File: config.mk
export PLATFORM = asap7
export DESIGN_NAME = puf_keygen_ctrl
export DESIGN_NICKNAME = d
export VERILOG_FILES = /design/src/rtl/puf_keygen_ctrl.sv
export SDC_FILE = /design/constraint.sdc
export NUM_CORES = 1
export LEC_CHECK = 0
export ABC_AREA = 1
export BUFFER_PORTS_ARGS = -buffer_cell BUFx4_ASAP7_75t_R
export CELL_PAD_IN_SITES_DETAIL_PLACEMENT = 0
export CELL_PAD_IN_SITES_GLOBAL_PLACEMENT = 1
export CORE_MARGIN = 1
export CORE_UTILIZATION = 42
export CORNER = TC
export DETAILED_ROUTE_END_ITERATION = 8
export PLACE_DENSITY = 0.77
export SYNTH_ARGS = -nofsm -noshare
export SYNTH_HDL_FRONTEND = slang
export SYNTH_SLANG_ARGS = --single-unit
File: constraint.sdc
# times in ps, capacitances in fF
create_clock -name Clk -period 240 [get_ports Clk]
set_input_delay 48 -clock Clk [delete_from_list [all_inputs] [get_ports Clk]]
set_output_delay 48 -clock Clk [all_outputs]
set_load 2 [all_outputs]
File: src/rtl/puf_keygen_ctrl.sv
// Arbiter-PUF key generation controller: repeated launch/recover evaluations of a
// shared challenge, per-bit majority vote, instability flags and a byte readout port.
module puf_keygen_ctrl #(
   parameter int N_PUF      = 40,
   parameter int CHAL_W     = 40,
   parameter int SETTLE_CYC = 19,
   parameter int N_EVAL     = 5,
   parameter int SEL_W      = 3
) (
   input  logic              Clk,
   input  logic              reset,
   input  logic              i_start,
   input  logic [CHAL_W-1:0] i_challenge_in,
   input  logic [N_PUF-1:0]  i_puf_resp,
   output logic [CHAL_W-1:0] o_chal_out,
   output logic              o_excite,
   output logic              o_busy,
   output logic              o_key_valid,
   output logic [N_PUF-1:0]  o_key,
   output logic [N_PUF-1:0]  o_unstable,
   input  logic [SEL_W-1:0]  i_byte_sel,
   output logic [7:0]        o_byte_out
);

   localparam int CNT_W  = $clog2(N_EVAL + 1);
   localparam int TMR_W  = $clog2(SETTLE_CYC);
   localparam int EVAL_W = (N_EVAL > 1) ? $clog2(N_EVAL) : 1;

   localparam logic [TMR_W-1:0]  TMR_LAST  = TMR_W'(SETTLE_CYC - 1);
   localparam logic [EVAL_W-1:0] EVAL_LAST = EVAL_W'(N_EVAL - 1);
   localparam logic [CNT_W-1:0]  CNT_ALL   = CNT_W'(N_EVAL);
   localparam logic [CNT_W-1:0]  CNT_HALF  = CNT_W'(N_EVAL / 2);

   typedef enum logic [1:0] {IDLE, LAUNCH, RECOVER, DONE} state_t;

   state_t              r_state;
   state_t              w_stateNext;
   logic [TMR_W-1:0]    r_timer;
   logic [EVAL_W-1:0]   r_evalCnt;
   logic [CNT_W-1:0]    r_onesCnt [N_PUF];
   logic [CHAL_W-1:0]   r_chal;
   logic                r_excite;
   logic                r_busy;
   logic                r_keyValid;
   logic [N_PUF-1:0]    r_key;
   logic [N_PUF-1:0]    r_unstable;
   logic [7:0]          r_byteOut;
   logic                w_timerDone;
   logic [N_PUF-1:0]    w_keyShift;

   assign w_timerDone = (r_timer == TMR_LAST);

   always_ff @(posedge Clk) begin
      if (!reset) r_state <= IDLE;
      else        r_state <= w_stateNext;
   end

   always_comb begin
      w_stateNext = r_state;
      case (r_state)
         IDLE:    if (i_start) w_stateNext = LAUNCH;
         LAUNCH:  if (w_timerDone) w_stateNext = RECOVER;
         RECOVER: if (w_timerDone) w_stateNext = (r_evalCnt == EVAL_LAST) ? DONE : LAUNCH;
         DONE:    w_stateNext = IDLE;
         default: w_stateNext = IDLE;
      endcase
   end

   // Excite is registered and toggled on the same edge that changes state, so the
   // line is low for exactly SETTLE_CYC cycles of each launch window.
   always_ff @(posedge Clk) begin
      if (!reset) begin
         r_timer    <= '0;
         r_evalCnt  <= '0;
         r_chal     <= '1;
         r_excite   <= 1'b1;
         r_busy     <= 1'b0;
         r_keyValid <= 1'b0;
         r_key      <= '0;
         r_unstable <= '0;
         for (int i = 0; i < N_PUF; i++) r_onesCnt[i] <= '0;
      end else begin
         case (r_state)
            IDLE: begin
               if (i_start) begin
                  r_chal     <= i_challenge_in;
                  r_keyValid <= 1'b0;
                  r_busy     <= 1'b1;
                  r_evalCnt  <= '0;
                  r_timer    <= '0;
                  r_excite   <= 1'b0;
                  for (int i = 0; i < N_PUF; i++) r_onesCnt[i] <= '0;
               end
            end
            LAUNCH: begin
               if (w_timerDone) begin
                  r_timer  <= '0;
                  r_excite <= 1'b1;
                  for (int i = 0; i < N_PUF; i++)
                     r_onesCnt[i] <= r_onesCnt[i] + CNT_W'(i_puf_resp[i]);
               end else begin
                  r_timer <= r_timer + 1'b1;
               end
            end
            RECOVER: begin
               if (w_timerDone) begin
                  r_timer <= '0;
                  if (r_evalCnt != EVAL_LAST) begin
                     r_evalCnt <= r_evalCnt + 1'b1;
                     r_excite  <= 1'b0;
                  end
               end else begin
                  r_timer <= r_timer + 1'b1;
               end
            end
            DONE: begin
               for (int i = 0; i < N_PUF; i++) begin
                  r_key[i]      <= (r_onesCnt[i] > CNT_HALF);
                  r_unstable[i] <= (r_onesCnt[i] != '0) && (r_onesCnt[i] != CNT_ALL);
               end
               r_keyValid <= 1'b1;
               r_busy     <= 1'b0;
            end
            default: ;
         endcase
      end
   end

   // Shifting by whole bytes naturally yields zero for selects past the key width.
   assign w_keyShift = r_key >> {i_byte_sel, 3'b000};

   always_ff @(posedge Clk) begin
      if (!reset) r_byteOut <= '0;
      else        r_byteOut <= w_keyShift[7:0];
   end

   assign o_chal_out  = r_chal;
   assign o_excite    = r_excite;
   assign o_busy      = r_busy;
   assign o_key_valid = r_keyValid;
   assign o_key       = r_key;
   assign o_unstable  = r_unstable;
   assign o_byte_out  = r_byteOut;

endmodule

File: asap7_excerpts/config.mk
# Excerpt of asap7/config.mk
# The design's config.mk overrides what is set with ?=.
export DONT_USE_CELLS          = *x1p*_ASAP7* *xp*_ASAP7*
export DONT_USE_CELLS          += SDF* ICG*
export PLACE_DENSITY ?= 0.60
export MIN_ROUTING_LAYER       ?= M2
export MIN_CLK_ROUTING_LAYER   ?= M4
export MAX_ROUTING_LAYER       ?= M7
File: asap7_excerpts/tech.lef
# Excerpt of asap7/lef/asap7_tech_1x_201209.lef
LAYER M1
  TYPE ROUTING ;
  DIRECTION VERTICAL ;
  PITCH 0.036 ;
  WIDTH 0.018 ;
END M1
LAYER M2
  TYPE ROUTING ;
  DIRECTION HORIZONTAL ;
  WIDTH 0.018 ;
  PITCH 0.045 0.036 ;
END M2
LAYER M3
  TYPE ROUTING ;
  DIRECTION VERTICAL ;
  PITCH 0.036 ;
  WIDTH 0.018 ;
END M3
LAYER M4
  TYPE ROUTING ;
  DIRECTION HORIZONTAL ;
  PITCH 0.048 ;
  WIDTH 0.024 ;
END M4
LAYER M5
  TYPE ROUTING ;
  DIRECTION VERTICAL ;
  PITCH 0.048 ;
  WIDTH 0.024 ;
END M5
LAYER M6
  TYPE ROUTING ;
  DIRECTION HORIZONTAL ;
  PITCH 0.064 ;
  WIDTH 0.032 ;
END M6
LAYER M7
  TYPE ROUTING ;
  DIRECTION VERTICAL ;
  PITCH 0.064 ;
  WIDTH 0.032 ;
  TYPE ROUTING ;
  DIRECTION VERTICAL ;
END M7
# Excerpt of asap7/lef/asap7sc7p5t_28_R_1x_220121a.lef
SITE asap7sc7p5t
  CLASS CORE ;
  SIZE 0.054 BY 0.270 ;
END asap7sc7p5t
File: asap7_excerpts/setRC.tcl
# Excerpt of asap7/setRC.tcl
# kohm/um and fF/um, for estimates until the routed wires are extracted.
set_layer_rc -layer M2 -resistance 4.62311E-02 -capacitance 1.84542E-01
set_layer_rc -layer M3 -resistance 3.63251E-02 -capacitance 1.53955E-01
set_layer_rc -layer M4 -resistance 2.03083E-02 -capacitance 1.89434E-01
set_layer_rc -layer M5 -resistance 1.93005E-02 -capacitance 1.71593E-01
set_layer_rc -layer M6 -resistance 1.18619E-02 -capacitance 1.76146E-01
set_layer_rc -layer M7 -resistance 1.25311E-02 -capacitance 1.47030E-01
set_wire_rc -signal -resistance 3.23151E-02 -capacitance 1.73323E-01
set_wire_rc -clock -resistance 5.13971E-02 -capacitance 1.44549E-01
File: asap7_excerpts/cells.lib
/* Parts of the Liberty data used for synthesis and timing (excerpt, values as in the source). It
   holds, for a selection of cell families, the type with the most total area after synthesis of run
   1. Some cells of the worst setup path after layout of run 1 are included. Delay tables are given
   for some arcs of that path, cut to the rows and columns near its slews and loads. Further tables
   are examples, with their first few index points only. All files have the units and conditions of
   the first. Everything else is left out. */
/* asap7/lib/NLDM/asap7sc7p5t_AO_RVT_TT_nldm_211120.lib.gz */
library (asap7sc7p5t_AO_RVT_TT_nldm_211120) {
  delay_model : table_lookup;
  capacitive_load_unit (1,ff);
  leakage_power_unit : "1pW";
  time_unit : "1ps";
  voltage_unit : "1V";
  nom_temperature : 25;
  nom_voltage : 0.7;
  operating_conditions (PVT_0P7V_25C) {
    process : 1;
    temperature : 25;
    voltage : 0.7;
  }
  cell (AO21x1_ASAP7_75t_R) {
    area : 0.08748;
    leakage_power () {
      value : 121.333;
    }
    pin (Y) {
      direction : output;
      function : "(A1 * A2) + (B)";
    }
    pin (A1) {
      direction : input;
      capacitance : 0.556025;
      rise_capacitance : 0.556025;
      fall_capacitance : 0.547479;
    }
    pin (A2) {
      direction : input;
      capacitance : 0.57002;
      rise_capacitance : 0.57002;
      fall_capacitance : 0.56961;
    }
    pin (B) {
      direction : input;
      capacitance : 0.570737;
      rise_capacitance : 0.56451;
      fall_capacitance : 0.570737;
    }
  }
}
/* asap7/lib/NLDM/asap7sc7p5t_INVBUF_RVT_TT_nldm_220122.lib.gz */
library (asap7sc7p5t_INVBUF_RVT_TT_nldm_211120) {
  lu_table_template (delay_template_7x7_x1) {
    variable_1 : input_net_transition;
    variable_2 : total_output_net_capacitance;
  }
  cell (BUFx12f_ASAP7_75t_R) {
    area : 0.26244;
    pin (Y) {
      direction : output;
      function : "A";
      timing () {
        related_pin : "A";
        timing_sense : positive_unate;
        timing_type : combinational;
        cell_fall (delay_template_7x7_x1) {
          index_1 ("10, 20, 40");
          index_2 ("11.52, 23.04, 46.08");
          values ( \
            "20.4883, 24.4453, 31.4325", \
            "23.9807, 27.9103, 34.9016", \
            "30.0249, 34.0631, 41.1239" \
          );
        }
      }
    }
    pin (A) {
      direction : input;
      capacitance : 2.34288;
      rise_capacitance : 2.34288;
      fall_capacitance : 2.34141;
    }
  }
  cell (BUFx6f_ASAP7_75t_R) {
    area : 0.1458;
    pin (Y) {
      direction : output;
      function : "A";
      timing () {
        related_pin : "A";
        timing_sense : positive_unate;
        timing_type : combinational;
        cell_fall (delay_template_7x7_x1) {
          index_1 ("10, 20, 40");
          index_2 ("2.88, 5.76, 11.52, 23.04");
          values ( \
            "17.6858, 19.9362, 23.7036, 30.4251", \
            "21.2604, 23.4789, 27.2467, 33.9522", \
            "27.2737, 29.6023, 33.501, 40.2615" \
          );
        }
      }
    }
    pin (A) {
      direction : input;
      capacitance : 1.20287;
      rise_capacitance : 1.20169;
      fall_capacitance : 1.20287;
    }
  }
}
/* asap7/lib/NLDM/asap7sc7p5t_OA_RVT_TT_nldm_211120.lib.gz */
library (asap7sc7p5t_OA_RVT_TT_nldm_211120) {
  lu_table_template (delay_template_7x7_x1) {
    variable_1 : input_net_transition;
    variable_2 : total_output_net_capacitance;
  }
  cell (OAI21x1_ASAP7_75t_R) {
    area : 0.11664;
    leakage_power () {
      value : 140.085;
    }
    pin (Y) {
      direction : output;
      function : "(!A1 * !A2) + (!B)";
      timing () {
        related_pin : "A2";
        timing_sense : negative_unate;
        timing_type : combinational;
        cell_rise (delay_template_7x7_x1) {
          index_1 ("10, 20, 40");
          index_2 ("0.72, 1.44, 2.88");
          values ( \
            "11.6909, 14.5349, 20.1832", \
            "14.1583, 17.2087, 22.8561", \
            "17.7709, 21.4119, 27.9083" \
          );
        }
      }
    }
    pin (A1) {
      direction : input;
      capacitance : 1.1124;
      rise_capacitance : 1.1124;
      fall_capacitance : 1.09705;
    }
    pin (A2) {
      direction : input;
      capacitance : 0.952497;
      rise_capacitance : 0.952497;
      fall_capacitance : 0.952422;
    }
    pin (B) {
      direction : input;
      capacitance : 1.25069;
      rise_capacitance : 1.24855;
      fall_capacitance : 1.25069;
    }
  }
}
/* asap7/lib/NLDM/asap7sc7p5t_SEQ_RVT_TT_nldm_220123.lib */
library (asap7sc7p5t_SEQ_RVT_TT_nldm_220123) {
  lu_table_template (delay_template_7x7) {
    variable_1 : input_net_transition;
    variable_2 : total_output_net_capacitance;
  }
  power_lut_template (passive_power_template_7x1) {
    variable_1 : input_transition_time;
  }
  cell (DFFHQNx1_ASAP7_75t_R) {
    area : 0.2916;
    leakage_power () {
      value : 229.737;
    }
    pin (QN) {
      direction : output;
      function : "IQN";
    }
    pin (CLK) {
      direction : input;
      capacitance : 0.474736;
      rise_capacitance : 0.474467;
      fall_capacitance : 0.474736;
      internal_power () {
        when : "(!D * !QN)";
        fall_power (passive_power_template_7x1) {
          index_1 ("5, 10, 20");
          values ( \
            "0.573837, 0.570405, 0.564506" \
          );
        }
      }
    }
    pin (D) {
      direction : input;
      capacitance : 0.558822;
      rise_capacitance : 0.558822;
      fall_capacitance : 0.555706;
    }
    ff (IQN,IQNN) {
      clocked_on : "CLK";
      next_state : "!D";
    }
  }
  cell (DFFHQNx2_ASAP7_75t_R) {
    area : 0.30618;
    pin (QN) {
      direction : output;
      function : "IQN";
      timing () {
        related_pin : "CLK";
        timing_sense : non_unate;
        timing_type : rising_edge;
        cell_fall (delay_template_7x7) {
          index_1 ("10, 20");
          index_2 ("2.88, 5.76, 11.52");
          values ( \
            "64.7409, 74.138, 87.8668", \
            "68.0518, 77.445, 91.1746" \
          );
        }
      }
    }
    pin (CLK) {
      direction : input;
      capacitance : 0.474859;
      rise_capacitance : 0.474859;
      fall_capacitance : 0.474516;
    }
    pin (D) {
      direction : input;
      capacitance : 0.559029;
      rise_capacitance : 0.559029;
      fall_capacitance : 0.555874;
    }
    ff (IQN,IQNN) {
      clocked_on : "CLK";
      next_state : "!D";
    }
  }
}
/* asap7/lib/NLDM/asap7sc7p5t_SIMPLE_RVT_TT_nldm_211120.lib.gz */
library (asap7sc7p5t_SIMPLE_RVT_TT_nldm_211120) {
  lu_table_template (delay_template_7x7_x1) {
    variable_1 : input_net_transition;
    variable_2 : total_output_net_capacitance;
  }
  cell (NAND2x1_ASAP7_75t_R) {
    area : 0.08748;
    leakage_power () {
      value : 91.2355;
    }
    pin (Y) {
      direction : output;
      function : "(!A) + (!B)";
    }
    pin (A) {
      direction : input;
      capacitance : 0.990183;
      rise_capacitance : 0.990183;
      fall_capacitance : 0.953971;
    }
    pin (B) {
      direction : input;
      capacitance : 0.990331;
      rise_capacitance : 0.988843;
      fall_capacitance : 0.990331;
    }
  }
  cell (NAND2x2_ASAP7_75t_R) {
    area : 0.1458;
    pin (Y) {
      direction : output;
      function : "(!A) + (!B)";
      timing () {
        related_pin : "A";
        timing_sense : negative_unate;
        timing_type : combinational;
        cell_rise (delay_template_7x7_x1) {
          index_1 ("5, 10");
          index_2 ("2.88, 5.76, 11.52");
          values ( \
            "13.3441, 19.0595, 30.568", \
            "14.9962, 20.89, 32.3737" \
          );
        }
      }
    }
    pin (A) {
      direction : input;
      capacitance : 1.92205;
      rise_capacitance : 1.92205;
      fall_capacitance : 1.84754;
    }
    pin (B) {
      direction : input;
      capacitance : 2.03952;
      rise_capacitance : 2.03814;
      fall_capacitance : 2.03952;
    }
  }
  cell (NOR2x2_ASAP7_75t_R) {
    area : 0.1458;
    pin (Y) {
      direction : output;
      function : "(!A * !B)";
      timing () {
        related_pin : "B";
        timing_sense : negative_unate;
        timing_type : combinational;
        cell_rise (delay_template_7x7_x1) {
          index_1 ("20, 40");
          index_2 ("1.44, 2.88");
          values ( \
            "12.4282, 16.01", \
            "15.8227, 20.4957" \
          );
        }
        cell_fall (delay_template_7x7_x1) {
          index_1 ("20, 40");
          index_2 ("1.44, 2.88, 5.76");
          values ( \
            "11.8038, 14.945, 20.0166", \
            "15.4181, 19.7415, 26.3428" \
          );
        }
      }
    }
    pin (A) {
      direction : input;
      capacitance : 1.93079;
      rise_capacitance : 1.86264;
      fall_capacitance : 1.93079;
    }
    pin (B) {
      direction : input;
      capacitance : 2.05083;
      rise_capacitance : 2.05083;
      fall_capacitance : 2.04352;
    }
  }
  cell (XOR2x2_ASAP7_75t_R) {
    area : 0.16038;
    leakage_power () {
      value : 239.295;
    }
    pin (Y) {
      direction : output;
      function : "(A * !B) + (!A * B)";
    }
    pin (A) {
      direction : input;
      capacitance : 0.920837;
      rise_capacitance : 0.839147;
      fall_capacitance : 0.920837;
    }
    pin (B) {
      direction : input;
      capacitance : 0.972031;
      rise_capacitance : 0.972031;
      fall_capacitance : 0.964337;
    }
  }
}
* Use of the excerpt's cells after synthesis of run 1
** Instances and area
- DFFHQNx1 :: number 261, area of all instances 76.108 um2
- XOR2x2 :: number 113, area of all instances 18.123 um2
- NAND2x1 :: number 198, area of all instances 17.321 um2
- OAI21x1 :: number 144, area of all instances 16.796 um2
- AO21x1 :: number 168, area of all instances 14.697 um2
- BUFx12f :: number 11, area of all instances 2.887 um2
- NOR2x2 :: number 3, area of all instances 0.437 um2
- BUFx6f :: number 2, area of all instances 0.292 um2
- NAND2x2 :: number 2, area of all instances 0.292 um2
- other types (17) :: number 618, area of all instances 50.913 um2
- all cells :: number 1520, area of all instances 197.865 um2

* Cell delays on the worst setup path of the routed design of run 1
With extracted wires. A load is pins plus wire; the timer also models wire resistance, so a delay can differ from the table's value at that load.
** Start of the path
- Path kind :: register to register
- Launch clock arrival :: 85.1 ps
** Arcs
- DFFHQNx2 :: arc CLK->QN, edge in and out rise->fall, wire delay to the input 0.0 ps, slew at the input 17.4 ps, load 4.97 fF, cell delay 73.8 ps
- BUFx6f :: arc A->Y, edge in and out fall->fall, wire delay to the input 0.4 ps, slew at the input 39.5 ps, load 1.97 fF, cell delay 26.3 ps
- NAND2x2 :: arc A->Y, edge in and out fall->rise, wire delay to the input 0.2 ps, slew at the input 8.1 ps, load 2.99 fF, cell delay 14.5 ps
- NOR2x2 :: arc B->Y, edge in and out rise->fall, wire delay to the input 0.3 ps, slew at the input 26.5 ps, load 3.38 fF, cell delay 17.4 ps
- NOR2x2 :: arc B->Y, edge in and out fall->rise, wire delay to the input 0.2 ps, slew at the input 20.6 ps, load 2.37 fF, cell delay 14.8 ps
- OAI21x1 :: arc B->Y, edge in and out rise->fall, wire delay to the input 0.3 ps, slew at the input 17.8 ps, load 2.59 fF, cell delay 17.7 ps
- BUFx6f :: arc A->Y, edge in and out fall->fall, wire delay to the input 0.1 ps, slew at the input 24.2 ps, load 20.04 fF, cell delay 31.0 ps
- BUFx12f :: arc A->Y, edge in and out fall->fall, wire delay to the input 4.0 ps, slew at the input 33.4 ps, load 17.92 fF, cell delay 28.6 ps
- OAI21x1 :: arc A2->Y, edge in and out fall->rise, wire delay to the input 5.0 ps, slew at the input 23.9 ps, load 0.64 fF, cell delay 14.5 ps
** End of the path
- Arrival :: 334.2 ps
- Data required time :: 305.9 ps
- Slack :: -28.3 ps

==> impl_metrics.tcl, run 1 <==
set metrics [dict create \
    ioPinCount 217 \
    cts.sink_count 261 \
    wl_m4_um 376 \
    coreArea_sq_um 468 \
    setup_viol 244 \
    synth_area_leaders "DFFHQNx1, XOR2x2, NAND2x1" \
    drt-m2-wl_um 1780 \
    powerDensity_nw_per_um2 11700 \
    p_clk_share_pct 36.2 \
    die-height_um 23.7 \
    cts_buffer_depth 3 \
    ys_seq_area_share_pct 38.5 \
    grt_pass1_wl_um 6400 \
    rows 80 \
    switchingPower_mw 0.691 \
    worst_ep_required_time_ps 306 \
    skew_ps 8.12 \
    vias 13164 \
    hold_class "in -> reg" \
    report.final.hold_viol_count 0 \
    crit_type "reg -> reg" \
    violations "setup timing" \
    p_sw_share_pct 24.6 \
    clockRootBuffer "BUFx8" \
    start_util_pct 42.3 \
    hold_end "o_chal_out[37]" \
    period_needed_ps 268 \
    routabilityCongestion 0.559 \
    vias_per_cell 6.71 \
    whs_ps 7.79 \
    gr-total-overflow 0 \
    endpoint_kind "register" \
    fillers 2353 \
    cts_tree "built" \
    synth.largest_area_cell "DFFHQNx1" \
    dp_hpwl_um 2920 \
    intPower_mw 2.12 \
    synth_area_per_cell_sq_um 0.130 \
    synthesis.area_sq_um 198 \
    routed_wl_um 4220 \
    clk_latency_ps 86 \
    grt_start_max_net_pins 95 \
    diodes 0 \
    htree_levels 1 \
    area_growth_pct 20.8 \
    cp-startpoint "r_state[1]" \
    finalSetupTns_ps -3705 \
    max_stage_delay_ps 74 \
    final-max-slew-violation-count 0 \
    drtAntennaViolNets 0 \
    synth_top_area_share_pct 38.5 \
    yosysWarnings 1 \
    p_leak_nw 261 \
    setup_slack_ps -28.3 \
    rsz0062_at_grt "yes" \
    drive_gt1_share_pct 36.9 \
    chipWidth_um 23.7 \
    power.share.combinational_pct 15.2 \
    holdPathStages 3 \
    wl_m3_um 1950 \
    ff2ff_path_depth 8 \
    synth-seq-cells 261 \
    reg2reg_from "r_state[1]" \
    grtUsageTotal_pct 8.76 \
    nets 1878 \
    drcViolationCount 0 \
    p_seq_share_pct 48.6 \
    wl_per_cell_um 2.15 \
    crit_arrival_ps 334 \
    cp_slowest_cell "DFFHQNx2" \
    fmax_mhz 3730 \
    r2r_slack_ps -28 \
    drt_iter0_markers 241 \
    ys_types 26 \
    dieArea_sq_um 562 \
    synth_nets 1606 \
    path_clk_slew_ps 17 \
    r2r_end "r_onesCnt[1][9]" \
    status "finished with violations" \
    slew_headroom_pct 66.3 \
    finalPower_mw 2.81 \
    path_max_fanout 16 \
    timing.final.crit_share_pct 112 \
    hold_start "i_challenge_in[37]" \
    worst_pin_slew_ps 108 \
    cts_buffers 17 \
    crit_chain "BUFx6f -> NAND2x2 -> NOR2x2 -> NOR2x2 -> OAI21x1 -> BUFx6f -> BUFx12f -> OAI21x1" \
    peakVddDrop_v 0.00847 \
    io_buffers 216 \
    postSynthCellCount 1520 \
    drtPass1Iterations 3 \
    grt_pass1_vias 12147 \
    cap_viol_max_count 0 \
    worstSetupStartpointType "register" \
]
[per-stage QoR]
step	utilization, %	std cells	worst slack, ps	area (sq um)
floorplan	-	1520	-3.24	198
global placement	47.6	1872	-15.1	223
detailed placement	47.6	1872	-20.3	223
CTS	50.4	1946	-19.1	236
global route	51.1	1962	-37.7	239
finish	51.1	1962	-28.3	239
[sequential cells by signal (all words and copies together), names as in the netlist]
register,cells
r_onesCnt,120
o_chal_out,40
o_key,40
o_unstable,40
o_byte_out,8
r_timer,5
r_evalCnt,3
r_state,2
o_busy,1
o_excite,1
o_key_valid,1
[synth_stat cells (all sizes together)]
| library cell | n |
|---|---|
| OA21 | 110 |
| INV | 243 |
| XNOR2 | 40 |
| OR3 | 9 |
| NAND2 | 200 |
| AOI21 | 64 |
| BUF | 73 |
| OAI21 | 144 |
| OR2 | 1 |
| NAND3 | 9 |
| AND3 | 1 |
| XOR2 | 113 |
| NOR2 | 62 |
| OA22 | 8 |
| NOR3 | 3 |
| DFFHQN | 261 |
| AND2 | 11 |
| AO21 | 168 |
[what timing repair did]
item | CTS | global route
hold endpoints to repair | 2 | 0
resized for setup | 51 | 37
hold buffers | 1 | 0
setup buffers | 38 | 10
gates cloned | 7 | 6
pin swaps | 4 | 17
setup endpoints to repair | 278 | 270
[kinds of logic after synthesis]
logic type,synth area share (%)
xor gates and xnor gates,12.4
and+or+nand+nor,13.7
AOI/OAI and AO/OA,26.0
buffers and inverters,9.44
DFF,38.5
[cell usage in the layout (no fill, tap or decap), types with 57 or more instances in the layout]
master    count
INVx1       229
BUFx4       215
NOR2x1       59
OA21x2      110
XOR2x2      113
BUFx3        57
AO21x1      168
OAI21x1     144
NAND2x1     193
AOI21x1      64
DFFHQNx1    259
[routing by layer]
metal	share of wire (%)	vias up	global-route usage, %
M1	-	5321	-
M2	42	7162	21.7
M3	46	567	17.1
M4	8.9	114	2.30
M5	2.8	0	1.64
M6	0	0	0
M7	0	-	0
[worst max-delay path, delay by kind of cell, from the launching register on]
| kind | cells | cell delay, ps |
|---|---|---|
| AND/OR/NAND/NOR | 3 | 47 |
| AO/OA/AOI/OAI | 2 | 32 |
| flip-flops | 1 | 74 |
| buffers and inverters | 3 | 86 |
[power groups by stage]
stage / sequential [mW] / combinational, mW / clock [mW]
floorplan: 1.41 / 0.262 / 0
global placement: 1.41 / 0.386 / 0
detailed placement: 1.41 / 0.386 / 0
CTS: 1.37 / 0.417 / 1.03
global route: 1.36 / 0.446 / 1.07
finish: 1.37 / 0.426 / 1.02
[how the worst max path moves through the flow]
stage | to | cells past startpoint
detailed placement | r_onesCnt[0][17] | 7
finish | r_onesCnt[1][9] | 8
global placement | r_onesCnt[2][23] | 7
global route | r_onesCnt[1][12] | 8
CTS | r_onesCnt[0][20] | 8
floorplan | r_onesCnt[4][20] | 8
[cell type report]
| cell class | instances | area, sq um | area share, % |
|---|---|---|---|
| Clock inverter | 3 | 0.248 | 0.104 |
| Tap cell | 160 | 4.67 | 1.95 |
| Sequential cell | 261 | 76.1 | 31.8 |
| Timing Repair Buffer | 324 | 37.1 | 15.5 |
| Clock buffer | 26 | 6.34 | 2.65 |
| Multi-Input combinational cell | 945 | 104 | 43.4 |
| Inverter | 243 | 10.9 | 4.56 |
Power figures use the tool's default switching activity.
==> run 2: changes to the inputs <==
- CORE_UTILIZATION: 42 -> 28
- HOLD_SLACK_MARGIN: not set -> 5.0
- PLACE_DENSITY: 0.77 -> 0.55
==> run 2 against run 1 <==
Net effect:
- the flow still finishes with violations (setup timing)
- clock skew increased by 1.7 ps
- count of clock-buffer cells in the layout decreased by 1
- die area increased by 45%
- global-route usage decreased by 1.9 points
- maximum frequency increased by 2.4%
- highest routed layer unchanged
==> impl_metrics.tcl, run 2 (synthesis results as in run 1) <==
set metrics [dict create \
    drtPass1Iterations 4 \
    routed_wl_um 4960 \
    cts_buffers 18 \
    p_leak_nw 291 \
    drt_iter0_markers 164 \
    setup_viol 162 \
    timing.final.crit_share_pct 109 \
    p_seq_share_pct 44.6 \
    power.share.combinational_pct 16.7 \
    path_max_fanout 8 \
    powerDensity_nw_per_um2 11900 \
    rsz0062_at_grt "yes" \
    diodes 0 \
    path_clk_slew_ps 16 \
    io_buffers 216 \
    p_sw_share_pct 24.9 \
    dp_cells 1979 \
    cp_slowest_cell "DFFHQNx2" \
    report.final.hold_viol_count 0 \
    peakVddDrop_v 0.00603 \
    setup_slack_ps -22.0 \
    grtUsageTotal_pct 6.87 \
    regMostFlops "r_onesCnt" \
    largest_reg_flops 120 \
    worst_pin_slew_ps 122 \
    crit_chain "BUFx6f -> NAND2x2 -> NOR2x2 -> NOR2x2 -> OAI21x1 -> BUFx6f -> BUFx12f -> BUFx12f -> OAI21x1" \
    drtAntennaViolNets 0 \
    worstSetupStartpointType "register" \
    nets 1984 \
    vias 13683 \
    final_area_sq_um 258 \
    drt-m2-wl_um 2190 \
    final_cells 2155 \
    grt_pass1_vias 12344 \
    slew_headroom_pct 61.8 \
    clockRootBuffer "BUFx8" \
    intPower_mw 2.30 \
    die-height_um 28.6 \
    place_ws_ps -10.6 \
    grt_pass1_wl_um 7160 \
    htree_levels 1 \
    rows 98 \
    switchingPower_mw 0.763 \
    layout_common_cells "DFFHQNx1, INVx1, NAND2x1, AO21x1, OAI21x1" \
    violations "setup timing" \
    layout_commonest_cell "DFFHQNx1" \
    wl_per_cell_um 2.30 \
    dp_hpwl_um 3410 \
    crit_family "buffers and inverters" \
    chipWidth_um 28.6 \
    cts_tree "built" \
    endpoint_kind "register" \
    cts.sink_count 261 \
    coreArea_sq_um 702 \
    status "finished with violations" \
    whs_ps 10.6 \
    dieArea_sq_um 817 \
    routabilityCongestion 0.542 \
    max_stage_delay_ps 65 \
    ioPinCount 217 \
    crit_buf_inv 4 \
    p_clk_share_pct 38.7 \
    grt_start_max_net_pins 50 \
    clk_latency_ps 92 \
    wl_m3_um 2270 \
    vias_per_cell 6.35 \
    crit_arrival_ps 334 \
    drive_gt1_share_pct 41.9 \
    area_growth_pct 30.2 \
    crit_type "reg -> reg" \
    start_util_pct 28.2 \
    worst_ep_required_time_ps 312 \
    period_needed_ps 262 \
    final-max-slew-violation-count 0 \
    skew_ps 9.86 \
    gr-total-overflow 0 \
    cap_viol_max_count 0 \
    hold_class "in -> reg" \
    drcViolationCount 0 \
    wl_m4_um 395 \
    placed_cell_area_sq_um 227 \
    cts_buffer_depth 3 \
    fmax_mhz 3820 \
]
-- run 2: cell type report --
class | instances | area [sq um]
timing repair buffer | 431 | 51.1
fill | 3387 | 444
clock buffer | 25 | 7.38
clock inverter | 6 | 0.773
inverter | 243 | 11.4
tap | 246 | 7.17
sequential | 261 | 76.1
multi-input combinational | 943 | 104
-- run 2: power by group through the flow --
stage / sequential [mW] / clock [mW] / combinational, mW
floorplan: 1.41 / 0 / 0.262
global placement: 1.41 / 0 / 0.397
detailed placement: 1.41 / 0 / 0.397
CTS: 1.37 / 1.21 / 0.457
global route: 1.36 / 1.24 / 0.534
finish: 1.37 / 1.18 / 0.510
-- run 2: metrics by stage --
step	util (%)	total power, mW	TNS, ps
finish	36.7	3.06	-1451
global route	36.7	3.14	-2798
CTS	35.4	3.03	-1049
detailed placement	32.4	1.81	-786
global placement	32.4	1.81	-441
floorplan	-	1.67	-288
-- run 2: worst min-delay path, stage by stage --
cell     delay [ps]
BUFx4            23
XNOR2x2          26
NAND2x1          12
OAI21x1           8
-- run 2: repair_timing --
| action | CTS | global route |
|---|---|---|
| hold endpoints to repair | 49 | 3 |
| hold buffers | 42 | 3 |
| setup buffers | 54 | 27 |
| resized for setup | 141 | 114 |
| pin swaps | 17 | 57 |
| gates cloned | 4 | 17 |
| endpoints found under the setup margin | 223 | 299 |
-- run 2: metal layers --
layer	GRT usage, %	vias up	part of all wire, %
M6	0	0	0
M1	-	5532	-
M5	1.01	0	2.1
M3	13.0	522	46
M7	0	-	0
M2	17.3	7535	44
M4	2.24	94	8.0
-- run 2: worst paths after layout --
check,from,to,slack [ps],depth (start not counted)
max,r_state[0],r_onesCnt[0][18],-22,9
min,i_puf_resp[14],r_onesCnt[1][18],11,4
max reg2reg,r_state[0],r_onesCnt[0][18],-22,9
min reg2reg,r_onesCnt[0][7],r_onesCnt[0][7],54,1
